===== src/rtl/tcp_dma_pkg.sv =====
// tcp_dma_pkg
//   Shared definitions for the TCP RX -> DMA ring writer:
//   - state_t     : FSM state encoding of tcp_rx_to_dma_write
//   - DMA_ALIGN   : byte alignment of every packet slot in the host ring
//   - sat_inc32   : saturating 32-bit increment used for statistics counters
package tcp_dma_pkg;

    typedef enum logic [2:0] {
        UNCFG  = 3'd0,
        IDLE   = 3'd1,
        CMD    = 3'd2,
        STREAM = 3'd3,
        DROP   = 3'd4
    } state_t;

    localparam int unsigned DMA_ALIGN = 64;

    function automatic logic [31:0] sat_inc32(input logic [31:0] v);
        return (v == 32'hFFFF_FFFF) ? v : v + 32'd1;
    endfunction

endpackage


===== src/rtl/ring_space_calc.sv =====
// ring_space_calc
//   Purely combinational ring-space evaluation for one packet.
//   Ports:
//     size   : ring size in bytes (power of two, >= 64)
//     wr_ptr : produced byte pointer (free-running, wraps mod 2^PTR_W)
//     rd_ptr : host-consumed byte pointer (free-running)
//     len    : packet length in bytes
//     alen   : len rounded up to DMA_ALIGN
//     pad    : bytes skipped so the packet does not straddle the ring end
//     free   : bytes available in the ring
//     fits   : free >= pad + alen
module ring_space_calc
    import tcp_dma_pkg::*;
#(
    parameter int PTR_W = 32
) (
    input  logic [PTR_W-1:0] size,
    input  logic [PTR_W-1:0] wr_ptr,
    input  logic [PTR_W-1:0] rd_ptr,
    input  logic [15:0]      len,
    output logic [PTR_W-1:0] alen,
    output logic [PTR_W-1:0] pad,
    output logic [PTR_W-1:0] free,
    output logic             fits
);

    localparam logic [PTR_W-1:0] ALIGN_MASK = PTR_W'(DMA_ALIGN - 1);

    logic [PTR_W-1:0] off;
    logic [PTR_W-1:0] used;

    always_comb begin
        alen = (PTR_W'(len) + ALIGN_MASK) & ~ALIGN_MASK;
        off  = wr_ptr & (size - 1'b1);
        // A packet that would run past the end of the ring restarts at offset 0.
        pad  = ((off + alen) > size) ? (size - off) : '0;
        // Pointers are free-running, so the subtraction wraps naturally.
        used = wr_ptr - rd_ptr;
        free = size - used;
        fits = (free >= (pad + alen));
    end

endmodule


===== src/rtl/tcp_rx_to_dma_write.sv =====
// tcp_rx_to_dma_write
//   Writes received TCP payload into a host ring buffer through a DMA
//   write command/data stream. Each packet gets one DMA command at a
//   64-byte-aligned ring offset; payload beats pass straight through.
//   Packets with len=0, len>ring size (or, with the filter, a foreign
//   session) are drained and counted in drop_cnt.
//   Optional build macro: TCP_RX_SESSION_FILTER_EN
//     defined   : s_cfg_data is 112 bits, session_id in [111:96]
//     undefined : s_cfg_data is 96 bits, every session accepted
//   Ports:
//     clk, rst                    : clock, synchronous active-high reset
//     s_cfg_*                     : {base_addr[95:32], ring_size[31:0]}
//     s_rd_ptr_valid, s_rd_ptr    : host-consumed byte pointer update
//     s_axis_rx_meta_*            : {len[31:16], session[15:0]}
//     s_axis_rx_data_*            : payload stream in
//     m_axis_dma_write_cmd_*      : DMA command (address, length)
//     m_axis_dma_write_data_*     : payload stream out
//     wr_ptr, drop_cnt            : produced byte pointer, dropped packets
module tcp_rx_to_dma_write
    import tcp_dma_pkg::*;
#(
    parameter int DATA_W = 512,
    parameter int PTR_W  = 32
) (
    input  logic                clk,
    input  logic                rst,
    input  logic                s_cfg_valid,
    output logic                s_cfg_ready,
`ifdef TCP_RX_SESSION_FILTER_EN
    input  logic [111:0]        s_cfg_data,
`else
    input  logic [95:0]         s_cfg_data,
`endif
    input  logic                s_rd_ptr_valid,
    input  logic [PTR_W-1:0]    s_rd_ptr,
    input  logic                s_axis_rx_meta_valid,
    output logic                s_axis_rx_meta_ready,
    input  logic [31:0]         s_axis_rx_meta_data,
    input  logic                s_axis_rx_data_valid,
    output logic                s_axis_rx_data_ready,
    input  logic [DATA_W-1:0]   s_axis_rx_data_data,
    input  logic [DATA_W/8-1:0] s_axis_rx_data_keep,
    input  logic                s_axis_rx_data_last,
    output logic                m_axis_dma_write_cmd_valid,
    input  logic                m_axis_dma_write_cmd_ready,
    output logic [63:0]         m_axis_dma_write_cmd_address,
    output logic [31:0]         m_axis_dma_write_cmd_length,
    output logic                m_axis_dma_write_data_valid,
    input  logic                m_axis_dma_write_data_ready,
    output logic [DATA_W-1:0]   m_axis_dma_write_data_data,
    output logic [DATA_W/8-1:0] m_axis_dma_write_data_keep,
    output logic                m_axis_dma_write_data_last,
    output logic [PTR_W-1:0]    wr_ptr,
    output logic [31:0]         drop_cnt
);

    state_t           state_q;
    logic [63:0]      base_q;
    logic [31:0]      size_q;
    logic [PTR_W-1:0] wr_ptr_q;
    logic [PTR_W-1:0] rd_ptr_q;
    logic [31:0]      drop_cnt_q;
    logic [15:0]      len_p0;
    logic [PTR_W-1:0] alen_p0;
`ifdef TCP_RX_SESSION_FILTER_EN
    logic [15:0]      session_id_q;
`endif

    logic [15:0]      meta_len;
    logic [15:0]      meta_session;
    logic [PTR_W-1:0] size_ptr;
    logic [PTR_W-1:0] calc_alen;
    logic [PTR_W-1:0] calc_pad;
    logic [PTR_W-1:0] calc_free;
    logic             calc_fits;
    logic             meta_drop;
    logic             cfg_hs;
    logic             meta_hs;

    assign meta_len     = s_axis_rx_meta_data[31:16];
    assign meta_session = s_axis_rx_meta_data[15:0];
    assign size_ptr     = PTR_W'(size_q);

    ring_space_calc #(
        .PTR_W (PTR_W)
    ) u_space (
        .size   (size_ptr),
        .wr_ptr (wr_ptr_q),
        .rd_ptr (rd_ptr_q),
        .len    (meta_len),
        .alen   (calc_alen),
        .pad    (calc_pad),
        .free   (calc_free),
        .fits   (calc_fits)
    );

`ifdef TCP_RX_SESSION_FILTER_EN
    assign meta_drop = (meta_len == 16'd0) || ({16'd0, meta_len} > size_q) ||
                       (meta_session != session_id_q);
`else
    logic unused_session;
    assign unused_session = ^meta_session;
    assign meta_drop = (meta_len == 16'd0) || ({16'd0, meta_len} > size_q);
`endif

    // A pending cfg takes the IDLE slot, so meta is held off in that cycle.
    assign s_cfg_ready          = (state_q == UNCFG) || (state_q == IDLE);
    assign s_axis_rx_meta_ready = (state_q == IDLE) && !s_cfg_valid &&
                                  (meta_drop || calc_fits);
    assign cfg_hs  = s_cfg_valid && s_cfg_ready;
    assign meta_hs = s_axis_rx_meta_valid && s_axis_rx_meta_ready;

    // wr_ptr already includes the pad once the meta has been accepted.
    assign m_axis_dma_write_cmd_valid   = (state_q == CMD);
    assign m_axis_dma_write_cmd_address = base_q + 64'(wr_ptr_q & (size_ptr - 1'b1));
    assign m_axis_dma_write_cmd_length  = {16'd0, len_p0};

    // Payload passes through with no register stage.
    assign m_axis_dma_write_data_valid = (state_q == STREAM) && s_axis_rx_data_valid;
    assign s_axis_rx_data_ready        = ((state_q == STREAM) && m_axis_dma_write_data_ready) ||
                                         (state_q == DROP);
    assign m_axis_dma_write_data_data  = s_axis_rx_data_data;
    assign m_axis_dma_write_data_keep  = s_axis_rx_data_keep;
    assign m_axis_dma_write_data_last  = s_axis_rx_data_last;

    assign wr_ptr   = wr_ptr_q;
    assign drop_cnt = drop_cnt_q;

    // ---- control state ----
    always_ff @(posedge clk) begin
        if (rst) begin
            state_q    <= UNCFG;
            base_q     <= '0;
            size_q     <= '0;
            wr_ptr_q   <= '0;
            rd_ptr_q   <= '0;
            drop_cnt_q <= '0;
        end else begin
            if ((state_q != UNCFG) && s_rd_ptr_valid)
                rd_ptr_q <= s_rd_ptr;
            if (cfg_hs) begin
                // Later assignment overrides a same-cycle rd_ptr update.
                base_q   <= s_cfg_data[95:32];
                size_q   <= s_cfg_data[31:0];
                wr_ptr_q <= '0;
                rd_ptr_q <= '0;
                state_q  <= IDLE;
            end else begin
                case (state_q)
                    IDLE: begin
                        if (meta_hs) begin
                            if (meta_drop) begin
                                drop_cnt_q <= sat_inc32(drop_cnt_q);
                                state_q    <= DROP;
                            end else begin
                                wr_ptr_q <= wr_ptr_q + calc_pad;
                                state_q  <= CMD;
                            end
                        end
                    end
                    CMD: begin
                        if (m_axis_dma_write_cmd_ready) begin
                            wr_ptr_q <= wr_ptr_q + alen_p0;
                            state_q  <= STREAM;
                        end
                    end
                    STREAM: begin
                        if (s_axis_rx_data_valid && m_axis_dma_write_data_ready &&
                            s_axis_rx_data_last)
                            state_q <= IDLE;
                    end
                    DROP: begin
                        if (s_axis_rx_data_valid && s_axis_rx_data_last)
                            state_q <= IDLE;
                    end
                    default: state_q <= state_q;
                endcase
            end
        end
    end

`ifdef TCP_RX_SESSION_FILTER_EN
    always_ff @(posedge clk) begin
        if (rst)
            session_id_q <= '0;
        else if (cfg_hs)
            session_id_q <= s_cfg_data[111:96];
    end
`endif

    // ---- per-packet command fields ----
    always_ff @(posedge clk) begin
        if ((state_q == IDLE) && meta_hs && !meta_drop) begin
            len_p0  <= meta_len;
            alen_p0 <= calc_alen;
        end
    end

endmodule


===== config.mk =====
export PLATFORM = asap7
export DESIGN_NAME = tcp_rx_to_dma_write
export DESIGN_NICKNAME = d
export VERILOG_FILES = /design/src/rtl/tcp_dma_pkg.sv /design/src/rtl/ring_space_calc.sv /design/src/rtl/tcp_rx_to_dma_write.sv
export SDC_FILE = /design/constraint.sdc
export NUM_CORES = 1
export LEC_CHECK = 0
export ABC_AREA = 0
export CORE_AREA = 1 1 49.2 49.4
export CORNER = TC
export CTS_CLUSTER_DIAMETER = 10
export CTS_CLUSTER_SIZE = 28
export DETAILED_ROUTE_END_ITERATION = 16
export DIE_AREA = 0 0 50.2 50.4
export DONT_BUFFER_PORTS = 1
export GPL_TIMING_DRIVEN = 0
export MAX_ROUTING_LAYER = M5
export PLACE_DENSITY = 0.34
export SLEW_MARGIN = 10
export SYNTH_ARGS = -nofsm -noshare
export SYNTH_HDL_FRONTEND = slang
export SYNTH_SLANG_ARGS = --single-unit

===== constraint.sdc =====
# times in ps, capacitances in fF
create_clock -name clk -period 4030 [get_ports clk]
set_input_delay 604.5 -clock clk [delete_from_list [all_inputs] [get_ports clk]]
set_output_delay 604.5 -clock clk [all_outputs]
set_load 0.5 [all_outputs]

=== After elaboration in Yosys (flattened, before gate mapping) ===
Cells that the tools add are included.

* Register bits after elaboration: 237
* Logic and storage cells: 83
* Output and inout bits: 742

* Reduce and logical (&&, ||, !) cells: 29
* Magnitude comparators: 3
* Equality and inequality tests: 14
* $add $sub $neg: 12
* Multiplexer cells: 12
* Bitwise operators: 4

{| class="wikitable"
|+ Operators with widths
! operator !! count
|-
| $add A32 B32 Y32 || 4
|-
| $mux W32 || 4
|-
| $sub A32 B32 Y32 || 3
|-
| $add A64 B64 Y64 || 1
|-
| $and A32 B64 Y64 || 1
|-
| $pmux W32 S2 || 1
|-
| $sub A32 B1 Y33 const B || 1
|-
| $add A32 B1 Y32 const B || 1
|-
| $and A32 B32 Y32 || 1
|-
| $eq A32 B32 Y1 const B || 1
|-
| $ge A32 B32 Y1 || 1
|-
| $gt A16 B32 Y1 || 1
|-
| $gt A32 B32 Y1 || 1
|-
| $sub A32 B1 Y32 const B || 1
|-
| $add A16 B6 Y17 const B || 1
|-
| $logic_not A16 Y1 || 1
|-
| $mux W3 || 5
|-
| $reduce_and A5 Y1 || 3
|-
| $logic_and A1 B1 Y1 || 12
|-
| $pmux W3 S4 || 1
|-
| $eq A3 B2 Y1 const B || 2
|-
| $ne A2 B1 Y1 const B || 3
|-
| $ne A3 B2 Y1 const B || 2
|-
| $reduce_bool A5 Y1 || 1
|-
| 15 further kinds || 21
|}

=== Logic depth before layout (Yosys ltp) ===
Gate-level depths: netlist (run 1).

* Depth in word-level cells: 13
* Gate-level depth with buffers: 46
* Mapped depth without buffers: 42

=== By module ===
A second synthesis (run 1) with hierarchy kept.

* Cell total of the unflattened synthesis: 4,199
* Area total of the unflattened synthesis: 463.236 um2

{| class="wikitable"
|+ Modules (own cells, without submodules)
! module !! area an instance (um2) !! cells an instance !! instances !! seq. area each (um2)
|-
| tcp_rx_to_dma_write || 298.817 || 2,699 || 1 || 70.859
|-
| ring_space_calc || 164.419 || 1,500 || 1 || 0.000
|}

=== Least setup slack after synthesis (run 1) ===
Ideal clock, no wire load.

* Path type: input-to-output
* Start point: input s_axis_rx_meta_data[20]
* End point: output s_axis_rx_meta_ready
* Arrival time: 1,667.9 ps
* Cell stages on the path: 36
* Slack: 1,757.6 ps
* Required time: 3,425.5 ps
* Cells stage by stage: OR4x1 -> BUFx2 -> OA211x2 -> BUFx2 -> NAND3x1 -> AOI211x1 -> AO211x2 -> OAI21x1 -> AO31x2 -> AND5x1 -> XNOR2x2 -> XNOR2x1 -> AND5x2 -> AND4x2 -> NOR3x2 -> AO21x1 -> BUFx3 -> BUFx2 -> BUFx2 -> NOR2x1 -> INVx1 -> FAx1 -> INVx1 -> NOR2x1 -> OA211x2 -> OA22x2 -> AO21x1 -> AO221x1 -> XNOR2x2 -> AO221x1 -> AND3x1 -> AO221x1 -> OA21x2 -> OR3x1 -> BUFx3 -> BUFx2

* Longest elaborated chain between the ends: 8
* Elaborated cells between the ends (all ways): 11

{| class="wikitable"
|+ RTL lines
! what !! line !! text
|-
| from (decl) || tcp_rx_to_dma_write.sv:38 || <nowiki>input logic [31:0] s_axis_rx_meta_data,</nowiki>
|-
| $add A16 B6 Y17 || ring_space_calc.sv:33 || <nowiki>alen = (PTR_W'(len) + ALIGN_MASK) & ~ALIGN_MASK;</nowiki>
|-
| $add A32 B32 Y32 || ring_space_calc.sv:36 || <nowiki>pad = ((off + alen) > size) ? (size - off) : '0;</nowiki>
|-
| $gt A32 B32 Y1 || ring_space_calc.sv:36 ||
|-
| $mux W32 || ring_space_calc.sv:36 ||
|-
| $add A32 B32 Y32 || ring_space_calc.sv:40 || <nowiki>fits = (free >= (pad + alen));</nowiki>
|-
| $ge A32 B32 Y1 || ring_space_calc.sv:40 ||
|-
| $logic_or A1 B1 Y1 (*) || tcp_rx_to_dma_write.sv:109 || <nowiki>(meta_drop || calc_fits);</nowiki>
|-
| $logic_and A1 B1 Y1 (*) || tcp_rx_to_dma_write.sv:108 || <nowiki>assign s_axis_rx_meta_ready = (state_q == IDLE) && !s_cfg_valid &&</nowiki>
|-
| to (decl) || tcp_rx_to_dma_write.sv:37 || <nowiki>output logic s_axis_rx_meta_ready,</nowiki>
|}

Every way passes the cells marked *; elsewhere a longest branch is shown, timed or not.

=== Final worst setup path (run 1) ===
Ends and elaborated chain as after synthesis.

==> results, run 1 <==
- The number of design-rule violations left by the first detailed-router iteration is between 500 and 600.
- The fraction of layout instances using a drive strength above 1 is a little over half.
- At the end of the flow, the number of nets in the layout was 4,374.
- The pin slew with the least headroom to its limit is around 160 ps.
- The post-synthesis share of cell area spent on full adders, half adders and majority gates is between 5 and 6%.
- The post-synthesis simple-gate area fraction is a little under a quarter.
- Once routing completed, OpenROAD measured the worst setup slack at 1532 ps.
- By area the synthesized netlist is led by DFFHQNx1_ASAP7_75t_R 16%, BUFx2_ASAP7_75t_R 14%, XNOR2x2_ASAP7_75t_R 10%.
- By area, the combinational part of the netlist is dominated by compound AO/OA/AOI/OAI gates.
- The part of the power in registers is around a fifth.
- The area taken by multi-input logic gates is 272.0 um^2.
- Compared with the post-synthesis result, the final layout area differs by 6.849%.
- Setup repair after global routing left no endpoint under its margin.
- The post-synthesis cell type count is 52.
- The timing startpoint of the critical path is s_axis_rx_meta_data[20].
- The worst supply voltage drop on vdd is roughly 0.00045 V.
- The total negative setup slack is 0 ps.
- The final-report setup violation count is 0.
- In this run the register-to-register setup slack is approximately 2500 ps.
- The clock root buffer is BUFx16f_ASAP7_75t_R.
- The type of the tightest min-delay check is flop to flop.
- Entering global routing, the biggest net connects 18 pins.
- The worst setup path is captured at a primary output.
- Synthesis inferred around 220 register bits.
- Timing would allow up to ~400 MHz.
- The most frequent standard cell in the layout excluding fill and tap cells is BUFx2_ASAP7_75t_R.
- The final critical path time including I/O delays and setup is 2498 ps.
- The routed wire length is about 16 mm.
- Dividing the detail-routed via count by the number of cells gives a little over 8.
- Leaving out fill and tap cells, the most frequent cells in the layout are 751 x BUFx2_ASAP7_75t_R, 259 x XNOR2x2_ASAP7_75t_R, 240 x NAND2x1_ASAP7_75t_R.
- Once the clock tree was built, the setup fixing pass inserted 0 buffers.
- The post-DP HPWL is between 10 and 15 mm.
- Counting along the longest clock path gives a buffer depth of 3.
- After clock tree synthesis, the clock-pin slew on the worst setup and hold paths is around 14 ps.
- The antenna cell count is 0.
- TritonCTS built the clock tree.
- The critical-path maximum fanout is 10.
- In this run the critical register-to-register path is launched from size_ptr[7].
- For this run, the slowest stage of the critical path takes around 55 ps.
- The die covers 2530 um^2.
- The number of remaining DRC errors is 0.
- The finished layout holds roughly 4,100 standard cells, fillers aside.
- The iteration count of the initial detailed-routing pass is 4.
- The compound-gate portion of the synthesized area is 24.00%.
- The launch point of the worst hold path is drop_cnt[31].
- The run finished with clean final reports.
- The final number of max-transition violations came to 0.
- The layout has ~9,700 filler cells.
- The data arrival time at the worst-slack endpoint is 1893 ps.
- The total global routing overflow is 0.
- The count of mapped cells out of synthesis is around 3,500.
- The number of routed nets with antenna violations is 0.
- The final weighted congestion in routability-driven placement is between 0.6 and 0.7.
- The cell repeated most along the worst path is BUFx2_ASAP7_75t_R.
- The horizontal die dimension is approximately 50 um.
- Post-CTS repair changed the size of 0 cells.
- During I/O placement, the number of pins put on the boundary was about 1,500.
- The area occupied by registers is about 65 um^2.
- The number of clock buffers added by TritonCTS is 24.
- For this run, the number of Yosys warnings is 1.
- The placement row count is approximately 180.
- The endpoint identified for the worst register-to-register timing path is drop_cnt[31].
- The die is 50.40 um tall.
- The startpoint kind of the worst setup timing path is an input port.
- Prior to clock tree synthesis, the placed netlist has a worst setup slack of around 1500 ps.
- The combinational fraction of design power is between 50% and 60%.
- The power density of the placed cells is between 1000 and 1500 nW/um^2.
- The quantity of hold-fixing buffers added after cts is 0.
- The number of maximum-capacitance violations is 0.
- The power dissipated by switching net loads is ~0.17 mW.
- The core region is about 2300 um^2.
- The via count is roughly 33,000.
- The portion of total power attributed to the clock network is a little over a fifth.
- In this run the cell area of the synthesized design comes to between 400 and 500 um^2.
- The final core utilization is 18.64%.
- Once the floorplan was initialized, standard cells occupied approximately 17% of the core.
- Following the worst setup path forward leads to its endpoint at s_axis_rx_meta_ready.
- The slowest stage cell on the critical path is BUFx2_ASAP7_75t_R.
- In this run, placement finished with an instance count of 4,006.
- The number of global-route vias before repair was approximately 30,000.
- The design draws approximately 0.45 mW.
- The sequential cell area fraction in the yosys report is between 15 and 20%.
- The normalized max-slew margin is 49.07%.
- The reported leakage power is roughly 400 nW.
- The clock sink count is about 220.
- The internal portion of the total power is between 0.2 and 0.3 mW.
- The final routed wire length divided by cell count is between 3 and 4 um.
- Net switching is ~39% of the power.
- The critical path in this run is classified as input port to primary output.
- In this run the biggest area consumer among cell types represents about 16% of the synthesized area.
- Of all flip-flops after synthesis, the portion carrying an async set or reset was 0%.
- Each instance of the synthesized netlist takes up on average 0.1139 um^2.
- For the worst flop-to-flop path, the logic depth is 42.
- The most instantiated flip-flop cell in the synthesis netlist is DFFHQNx1_ASAP7_75t_R.
- The biggest area contributor in the post-synthesis netlist is DFFHQNx1_ASAP7_75t_R.
- In this run the tool buffered the top-level ports with 0 buffer cells.
- The parity-gate share of the synthesized area counting xor and xnor cells is about 14%.
- The final-report hold violation count is 0.
- Data on the critical path is required at its endpoint by roughly 3400 ps.
- The clock tree skew after final layout is about 10 ps.
- The wire length of the first global-routing pass is between 20 and 25 mm.
- In this run the number of H-tree levels came out at 1.
- The final cycle utilization of the critical path is between 60 and 70%.
- Global routing used 9.277% of the available tracks across all layers.
- Clock latency on the worst-skew pair, taken at its later pin, is about 89 ps.
[worst min-delay path by stage]
stage	endpoint	slack, ps	cells after the start
after floorplan	drop_cnt[31]	54	1
after global placement	drop_cnt[31]	58	1
after detailed placement	drop_cnt[31]	59	1
after CTS	drop_cnt[31]	60	1
after global routing	drop_cnt[31]	63	1
final	drop_cnt[31]	60	1
[Yosys cell counts (104+ instances only)]
cell	number
AND2x2_ASAP7_75t_R	165
AND3x1_ASAP7_75t_R	135
AO21x1_ASAP7_75t_R	168
BUFx2_ASAP7_75t_R	750
DFFHQNx1_ASAP7_75t_R	222
INVx1_ASAP7_75t_R	229
MAJx2_ASAP7_75t_R	104
NAND2x1_ASAP7_75t_R	240
OA211x2_ASAP7_75t_R	205
OA21x2_ASAP7_75t_R	124
OR2x2_ASAP7_75t_R	119
XNOR2x2_ASAP7_75t_R	259
[power by group through the flow]
stage	combinational [mW]	clock, mW	sequential [mW]
finish	0.258	0.0982	0.0948
global route	0.272	0.103	0.0957
CTS	0.261	0.100	0.0950
detailed placement	0.260	0	0.0969
global placement	0.261	0	0.0970
floorplan	0.225	0	0.0942
[cells by family after synthesis]
group                    Yosys count
buffers and inverters           1002
AO/OA/AOI/OAI                    808
XOR/XNOR                         351
AND/OR/NAND/NOR                 1014
adder cells (fa/ha/maj)          147
other                              1
flip-flops                       222
[cell type report]
cell class              instances  area share, %
multi-input cells            2320          63.04
flip-flops and latches        222          15.00
plain buffers                 772          13.20
well taps                     446          3.014
clock buffers                  30          2.544
inverters                     230          2.335
clock inverters                14         0.6994
tie cells                      16         0.1622
[worst max-delay path, delay by kind of cell]
family / cells / cell delay, ps
AND/OR/NAND/NOR: 9 / 302
AO/OA/AOI/OAI: 12 / 426
XOR/XNOR: 4 / 132
buffers and inverters: 10 / 370
adder cells (fa/ha/maj): 1 / 22
[registers in the layout, indices dropped and copies added, names as in the netlist]
name      count
rd_ptr_q     32
drop_cnt     32
size_ptr     32
wr_ptr       32
state_q       3
base_q       64
len_p0       16
alen_p0      11
[layer usage]
metal | up-vias | GRT usage, % | wire (um)
M3 | 2429 | 13.38 | 6951
M7 | - | - | 0
M6 | 0 | - | 0
M2 | 17785 | 16.52 | 6653
M5 | 0 | 2.068 | 872
M1 | 11639 | - | -
M4 | 898 | 3.003 | 1501
[per-stage QoR]
stage	hold WS, ps	area (um^2)
detailed placement	59.45	417.5
global route	63.27	431.5
finish	60.35	431.5
CTS	60.42	431.5
floorplan	54.34	404.5
global placement	58.21	417.5
(Power assumes the default switching activity.)
==> run 2, diff against run 1 <==
Settings changed: ABC_AREA 0 to 1, PLACE_DENSITY 0.34 to 0.37.
Clock period 4030 ps to 2190 ps, I/O delays scaled along.
==> results, run 2 <==
- The flow ran to the end, and the final reports show no timing, DRC or antenna violations.
- The most common cell in the synthesized netlist is BUFx2_ASAP7_75t_R.
- The number of global-route vias before repair is 33,367 (+9.9%).
- In the layout the commonest cells are 691 x BUFx2_ASAP7_75t_R, 524 x INVx1_ASAP7_75t_R, 430 x NOR2x1_ASAP7_75t_R.
- The kind of cell with the highest combined delay along the critical path is simple AND/OR/NAND/NOR gates.
- The clock tree skew after final layout is 10.76 ps (+0.8673 ps).
- The CTS buffer count was 28 (+17%).
- The overall die area is 2530 um^2 (unchanged).
- The CTS H-tree depth came to 1 (unchanged).
- The startpoint kind of the worst setup timing path is an input port.
- The sequential cell area fraction in the yosys report was 14.27% (-1.8 points).
- The worst endpoint required time is 1862 ps (-1564 ps).
- The source-to-sink clock delay at the later pin of the worst-skew pair is 91 ps (+2 ps).
- The final core utilization is 20.93% (+2.3 points).
- In this run the clock root is driven by a BUFx16f_ASAP7_75t_R.
- The fraction of registers with async set or reset after synthesis came to 0% (unchanged).
- TritonCTS built the clock tree.
- The routed via count divided by cell count is 7.266 (-10%).
- The total global routing overflow is 0 (unchanged).
- After synthesis, the cell types taking the most area are DFFHQNx1_ASAP7_75t_R 14%, BUFx2_ASAP7_75t_R 11%, NOR2x1_ASAP7_75t_R 8.3%.
- The number of storage elements in the synthesis netlist is 222 (unchanged).
- The iteration count of the initial detailed-routing pass was 4 (unchanged).
- The sum of routed wire segments on M2 is 6.451 mm (-3.0%).
- The number of design-rule violations left by the first detailed-router iteration is 382 (-31%).
- The quantity of hold-fixing buffers added after cts is 0 (unchanged).
- The type of the tightest min-delay check is flop to flop.
- The maximum single-stage delay on the critical path is 55 ps (about the same).
- The wire length of the first global-routing pass is 22.61 mm (+5.4%).
- The number of gates given a new drive strength after cts came to 0 (unchanged).
- The worst path uses between 70% and 80% of the clock period.
- The Yosys warning count is 1 (unchanged).
- The placement row count is 178 (unchanged).
- The count of buffer and inverter cells on the critical path came to 9 (-1).
- The final-report hold violation count is 0 (unchanged).
- The number of maximum-capacitance violations came to 0 (unchanged).
- The final number of max-transition violations was 0 (unchanged).
- The final weighted congestion in routability-driven placement came to 0.6190 (-0.77%).
- The maximum number of pins on one net before global-route repair is 19 (+1).
- The number of nets in the final layout came to 5,146 (+18%).
- The vertical die dimension is 50.40 um (unchanged).
- The critical-path maximum fanout was 10 (unchanged).
- The post-synthesis cell type count is 43 (-17%).
- The number of flip-flops under the largest register name is 64 (unchanged).
- The clock edge transition at the registers on the reported setup and hold paths came to 14 ps (about the same).
- The horizontal die dimension is 50.20 um (unchanged).
- The number of buffers on the longest clock path is 3 (unchanged).
- The global-route usage over all layers is 9.693% (+0.42 points).
- The number of routed nets with antenna violations is 0 (unchanged).
- The routed length on M4 is 1.480 mm (-1.4%).
- The slowest stage of the critical path is the OAI21x1_ASAP7_75t_R cell.
- The number of input and output port buffers inserted was 0 (unchanged).
- The routed wire length came to 16.44 mm (+2.9%).
- The peak clock frequency supported by timing is 571.9 MHz.
- The area share of the largest cell type after synthesis was 14.27% (-1.8 points).
- The worst supply voltage drop on vdd is 0.0007023 V (+56%).
- The post-synthesis average cell area is 0.1052 um^2 (-7.7%).
- The via count is 35,059 (+7.0%).
- The final critical path time including I/O delays and setup is approximately 1700 ps.
- The clock sink count is 222 (unchanged).
- The endpoint class of the critical path is a primary output.
- The number of buffers inserted by post-CTS setup repair is 0 (unchanged).
- The most frequent standard cell in the layout excluding fill and tap cells is BUFx2_ASAP7_75t_R.
- The starting density of the core is 19.59% (+2.1 points).
- The most numerous cell type found on the critical path is NOR2x1_ASAP7_75t_R.
- The count of boundary I/O pins is 1,487 (unchanged).
- The length of routed M3 wiring came to 7.347 mm (+5.7%).
- The layout overhead on the synthesized area is 6.830% (about the same).
- The final routed wire length divided by cell count was 3.407 um (-14%).
- The register ranked first by flip-flop count is base_q.
- The reg2reg setup slack is 844 ps (-1620 ps).
- In the synthesized netlist, the cells that appear most often are 690 x BUFx2_ASAP7_75t_R, 524 x INVx1_ASAP7_75t_R, 430 x NOR2x1_ASAP7_75t_R, 395 x NAND2x1_ASAP7_75t_R, 291 x OAI21x1_ASAP7_75t_R.
- The standard cell core area was 2315 um^2 (unchanged).
- The post-synthesis instance area is 453.6 um^2 (+12%).
- Of all cell types, the one taking the most synthesized area is DFFHQNx1_ASAP7_75t_R.
- Among all flip-flop cells after synthesis, the most frequent one is DFFHQNx1_ASAP7_75t_R.
- The post-DP HPWL is 14.70 mm (+5.7%).
- The power density of the placed cells is 1419 nW/um^2 (+36%).
- The number of remaining DRC errors came to 0 (unchanged).
- The total negative setup slack is 0 ps (unchanged).
- The fraction of layout instances using a drive strength above 1 is 36.68% (-18 points).
- The fill cell instance count of the final layout is 10,173 (+4.8%).
- The normalized max-slew margin is 52.41% (+3.3 points).
- Setup repair after global routing left no endpoint under its margin.
- The start-to-end type of the worst setup path is input port to primary output.
- The reported leakage power is 427.2 nW (+8.3%).
- The data arrival time at the worst-slack endpoint came to 1420 ps (-473 ps).
- The antenna cell count is 0 (unchanged).
- The pin slew with the least headroom to its limit is 152.3 ps (-10.69 ps).
- The final-report setup violation count is 0 (unchanged).
- The count of mapped cells out of synthesis is 4,313 (+22%).
run 2: changes by cell type in the layout (fill, tap and decap cells not counted), moves of 155 or more:
cell / before / now
OA211x2_ASAP7_75t_R: 205 / 45
AOI21x1_ASAP7_75t_R: 59 / 266
INVx1_ASAP7_75t_R: 229 / 524
NAND2x1_ASAP7_75t_R: 240 / 395
OAI21x1_ASAP7_75t_R: 45 / 291
NOR2x1_ASAP7_75t_R: 85 / 430
XNOR2x2_ASAP7_75t_R: 259 / 46
run 2: path summary, 6_finish.rpt:
path	from	endpoint	depth (start not counted)
setup reg to reg	size_ptr[4]	alen_p0[10]	41
hold reg to reg	len_p0[2]	len_p0[2]	1
hold / removal	len_p0[2]	len_p0[2]	1
setup / recovery	s_axis_rx_meta_data[26]	s_axis_rx_meta_ready	36
run 2: final cells by class:
cell class                      instances  area [um^2]  area share (%)
Clock inverter                         19        4.039          0.8335
Clock buffer                           32        13.28           2.741
Multi-Input combinational cell       2832        311.1           64.20
Buffer                                725        54.27           11.20
Tap cell                              446        13.01           2.684
Tie cell                               16       0.6998          0.1444
Inverter                              533        23.44           4.838
Sequential cell                       222        64.74           13.36
run 2: worst register-to-register path: cells and delay by family (launching register included):
| kind | cells | stage delay, ps |
|---|---|---|
| simple gates | 22 | 665 |
| flops | 1 | 85 |
| xor+xnor | 4 | 156 |
| buf+inv | 4 | 140 |
| compound gates | 11 | 291 |
run 2: logic make-up after synthesis:
family / synth area share [%]
other: 0.009643
AOI/OAI and AO/OA: 25.70
adders and majority gates: 2.224
and+or+nand+nor: 31.29
xor gates and xnor gates: 9.370
DFF: 14.27
buffers and inverters: 17.13
run 2: power breakdown:
part           leakage, nW  internal [mW]  switching, mW
sequential            49.7          0.143         0.0124
clock                 25.1          0.145         0.0747
combinational          352          0.132          0.180
total                  427          0.420          0.267
run 2: routing by layer:
| metal | GRT usage (%) | vias up | part of all wire [%] |
|---|---|---|---|
| M1 | - | 13275 | - |
| M2 | 16.12 | 18657 | 39 |
| M3 | 14.48 | 2151 | 45 |
| M4 | 3.126 | 976 | 9.0 |
| M5 | 2.790 | 0 | 7.1 |
| M6 | - | 0 | 0 |
| M7 | - | - | 0 |
run 2: per-stage QoR:
stage                     total power [mW]  setup slack [ps]  cell area, um^2  hold slack, ps  cells
after floorplan                     0.4329             649.3            454.2           51.41   4328
final                               0.6875             441.5            484.6           53.11   4825
after detailed placement            0.4759             431.5            467.2           53.73   4774
after CTS                           0.6965             431.5            484.6           53.97   4825
after global routing                0.7165             375.5            484.6           55.10   4825
after global placement              0.4757             436.5            467.2           53.33   4774
==> run 3, diff against run 2 <==
Settings changed: ABC_AREA 1 to 0, PLACE_DENSITY 0.37 to 0.34.
Clock period 2190 ps to 1635 ps, I/O delays scaled along.
==> results, run 3 (synthesis results as in run 1) <==
- On the critical path, the stage with the largest delay is an instance of AND4x2_ASAP7_75t_R.
- The worst setup path is captured at a primary output.
- The number of nets in the final layout came to 4,389 (-15%).
- The count of boundary I/O pins is 1,487 (unchanged).
- The endpoint of the worst-slack reg-to-reg timing path is wr_ptr[30].
- Setup repair after global routing left no endpoint under its margin.
- The starting density of the core is 17.44% (-2.1 points).
- The number of maximum-capacitance violations is 0 (unchanged).
- The final number of max-transition violations is 0 (unchanged).
- The vertical die dimension is 50.40 um (unchanged).
- The worst hold margin is 60.35 ps (+7.238 ps).
- The critical-path maximum fanout is 10 (unchanged).
- The horizontal die dimension is 50.20 um (unchanged).
- The layout overhead on the synthesized area is 7.419%.
- The number of cells on the worst reg-to-reg path came to 39 (-4.9%).
- The final weighted congestion in routability-driven placement is 0.6238 (+0.78%).
- The startpoint identified for the worst register-to-register timing path is size_ptr[4].
- The final routed wire length divided by cell count is 3.947 um (+16%).
- The wire length of the first global-routing pass is 21.52 mm (-4.8%).
- The via count was 32,925 (-6.1%).
- The library cell used most frequently in the layout, excluding fill and tap cells, is BUFx2_ASAP7_75t_R.
- The number of design-rule violations left by the first detailed-router iteration is 512 (+34%).
- The number of flip-flops under the largest register name is 64 (unchanged).
- The number of remaining DRC errors is 0 (unchanged).
- The maximum number of pins on one net before global-route repair is 18 (-1).
- The source-to-sink clock delay at the later pin of the worst-skew pair came to 89 ps (about the same).
- The total global routing overflow is 0 (unchanged).
- The type of the tightest min-delay check is flop to flop.
- The standard cell core area was 2315 um^2 (unchanged).
- base_q holds more flip-flops than any other register.
- The library cells used most frequently in the layout, excluding fill and tap cells, are 744 x BUFx2_ASAP7_75t_R, 259 x XNOR2x2_ASAP7_75t_R, 239 x NAND2x1_ASAP7_75t_R.
- The fill cell instance count of the final layout came to 9,706 (-4.6%).
- The normalized max-slew margin is 48.05% (-4.4 points).
- The post-placement setup slack is -153.0 ps (-584.6 ps).
- The final-report hold violation count is 0 (unchanged).
- The post-route standard cell area excluding fillers is 433.8 um^2 (-10%).
- The final core utilization was 18.74% (-2.2 points).
- The overall die area is 2530 um^2 (unchanged).
- The reported leakage power was 399.6 nW (-6.5%).
- The routed via count divided by cell count is 8.100 (+11%).
- The final critical path takes up 97.07% of the cycle.
- The CTS H-tree depth came to 1 (unchanged).
- By startpoint and endpoint, the worst setup path is classified as input port to primary output.
- The number of routed nets with antenna violations is 0 (unchanged).
- The CTS tree is done.
- In this design, the critical path's most frequently occurring cell is XNOR2x2_ASAP7_75t_R.
- The data arrival time at the worst-slack endpoint came to 1342 ps (-78 ps).
- The clock edge transition at the registers on the reported setup and hold paths is 14 ps (about the same).
- After layout, the minimum clock period comes to roughly 1600 ps.
- The clock sink count is 222 (unchanged).
- The CTS buffer count came to 24 (-14%).
- The fraction of layout instances using a drive strength above 1 is 55.04% (+18 points).
- The power density of the placed cells was 2572 nW/um^2 (+81%).
- The final-report setup violation count is 0 (unchanged).
- The global-route usage over all layers is 9.313% (-0.38 points).
- The placement row count came to 178 (unchanged).
- The flow ran to the end, and the final reports show no timing, DRC or antenna violations.
- The number of input and output port buffers inserted is 0 (unchanged).
- The most critical setup path has its endpoint at s_axis_rx_meta_ready.
- The final setup slack of the worst path is 47.84 ps (-393.7 ps).
- The pin slew with the least headroom to its limit was 166.2 ps (+13.93 ps).
- The post-DP HPWL is 13.91 mm (-5.4%).
- The startpoint kind of the worst setup timing path is an input port.
- The clock tree skew after final layout is 10.24 ps (-0.5290 ps).
- The maximum single-stage delay on the critical path is 49 ps (-5 ps).
- The total negative setup slack is 0 ps (unchanged).
- The routed wire length is 16.05 mm (-2.4%).
- The number of buffers on the longest clock path is 3 (unchanged).
- The number of global-route vias before repair is 30,430 (-8.8%).
- The cell area reported after detailed placement was 417.5 um^2 (-11%).
- The worst endpoint required time is 1390 ps (-472 ps).
- The critical path starts at s_axis_rx_meta_data[20].
- The iteration count of the initial detailed-routing pass is 4 (unchanged).
- The worst supply voltage drop on vdd is 0.001148 V (+64%).
- The cell sitting at the root of the clock tree is a BUFx16f_ASAP7_75t_R.
- The antenna cell count is 0 (unchanged).
- Timing would allow up to ~630 MHz.
- The reg2reg setup slack is 104 ps (-740 ps).
==> run 3: how the worst min path moves through the flow <==
stage	from	endpoint	slack (ps)	cells past startpoint
final	drop_cnt[31]	drop_cnt[31]	60	1
after global routing	drop_cnt[31]	drop_cnt[31]	63	1
after CTS	drop_cnt[31]	drop_cnt[31]	60	1
after detailed placement	drop_cnt[31]	drop_cnt[31]	59	1
after global placement	drop_cnt[31]	drop_cnt[31]	58	1
after floorplan	drop_cnt[31]	drop_cnt[31]	54	1
==> run 3: repair_timing <==
item,4_1_cts,5_1_grt
setup buffers,8,7
gates resized for setup,18,10
pin swaps,10,18
setup endpoints to repair,1,1
cloned,2,0
hold buffers,0,0
==> run 3: layer usage <==
metal  up-vias  global-route usage [%]  wire length (um)
M7           -                       -                 0
M6           0                       -                 0
M2       17972                   16.58              6676
M1       11671                       -                 -
M3        2382                   13.42              6979
M4         900                   3.002              1504
M5           0                   2.109               887
==> run 3: cell type report <==
class                   count  area (um^2)  area share, %
flip-flops and latches    222        64.74          14.92
inverters                 230        10.12          2.333
clock buffers              30        10.98          2.531
tie cells                  16       0.6998         0.1613
well taps                 446        13.01          2.998
multi-input cells        2321        272.4          62.79
plain buffers             770        57.43          13.24
clock inverters            14        3.018         0.6957
repair buffers             16        1.414         0.3260
==> run 3: power breakdown <==
part / total, mW / leakage, nW / switching, mW / internal, mW
logic: 0.640 / 330 / 0.316 / 0.323
registers: 0.234 / 49.7 / 0.0295 / 0.204
clock network: 0.242 / 19.9 / 0.0858 / 0.156
==> run 3: per-stage QoR <==
| stage | total power, mW | instances |
|---|---|---|
| 6_report | 1.116 | 4065 |
| 5_1_grt | 1.164 | 4065 |
| 4_1_cts | 1.127 | 4059 |
| 3_5_place_dp | 0.8791 | 4006 |
| 3_3_place_gp | 0.8807 | 4006 |
| 2_1_floorplan | 0.7868 | 3560 |
==> run 3: critical path, delay by kind of cell <==
kind	cells	cell delay, ps
AND/OR/NAND/NOR	9	283
adder cells (fa/ha/maj)	1	30
XOR/XNOR	4	134
buffers and inverters	10	238
AO/OA/AOI/OAI	12	375
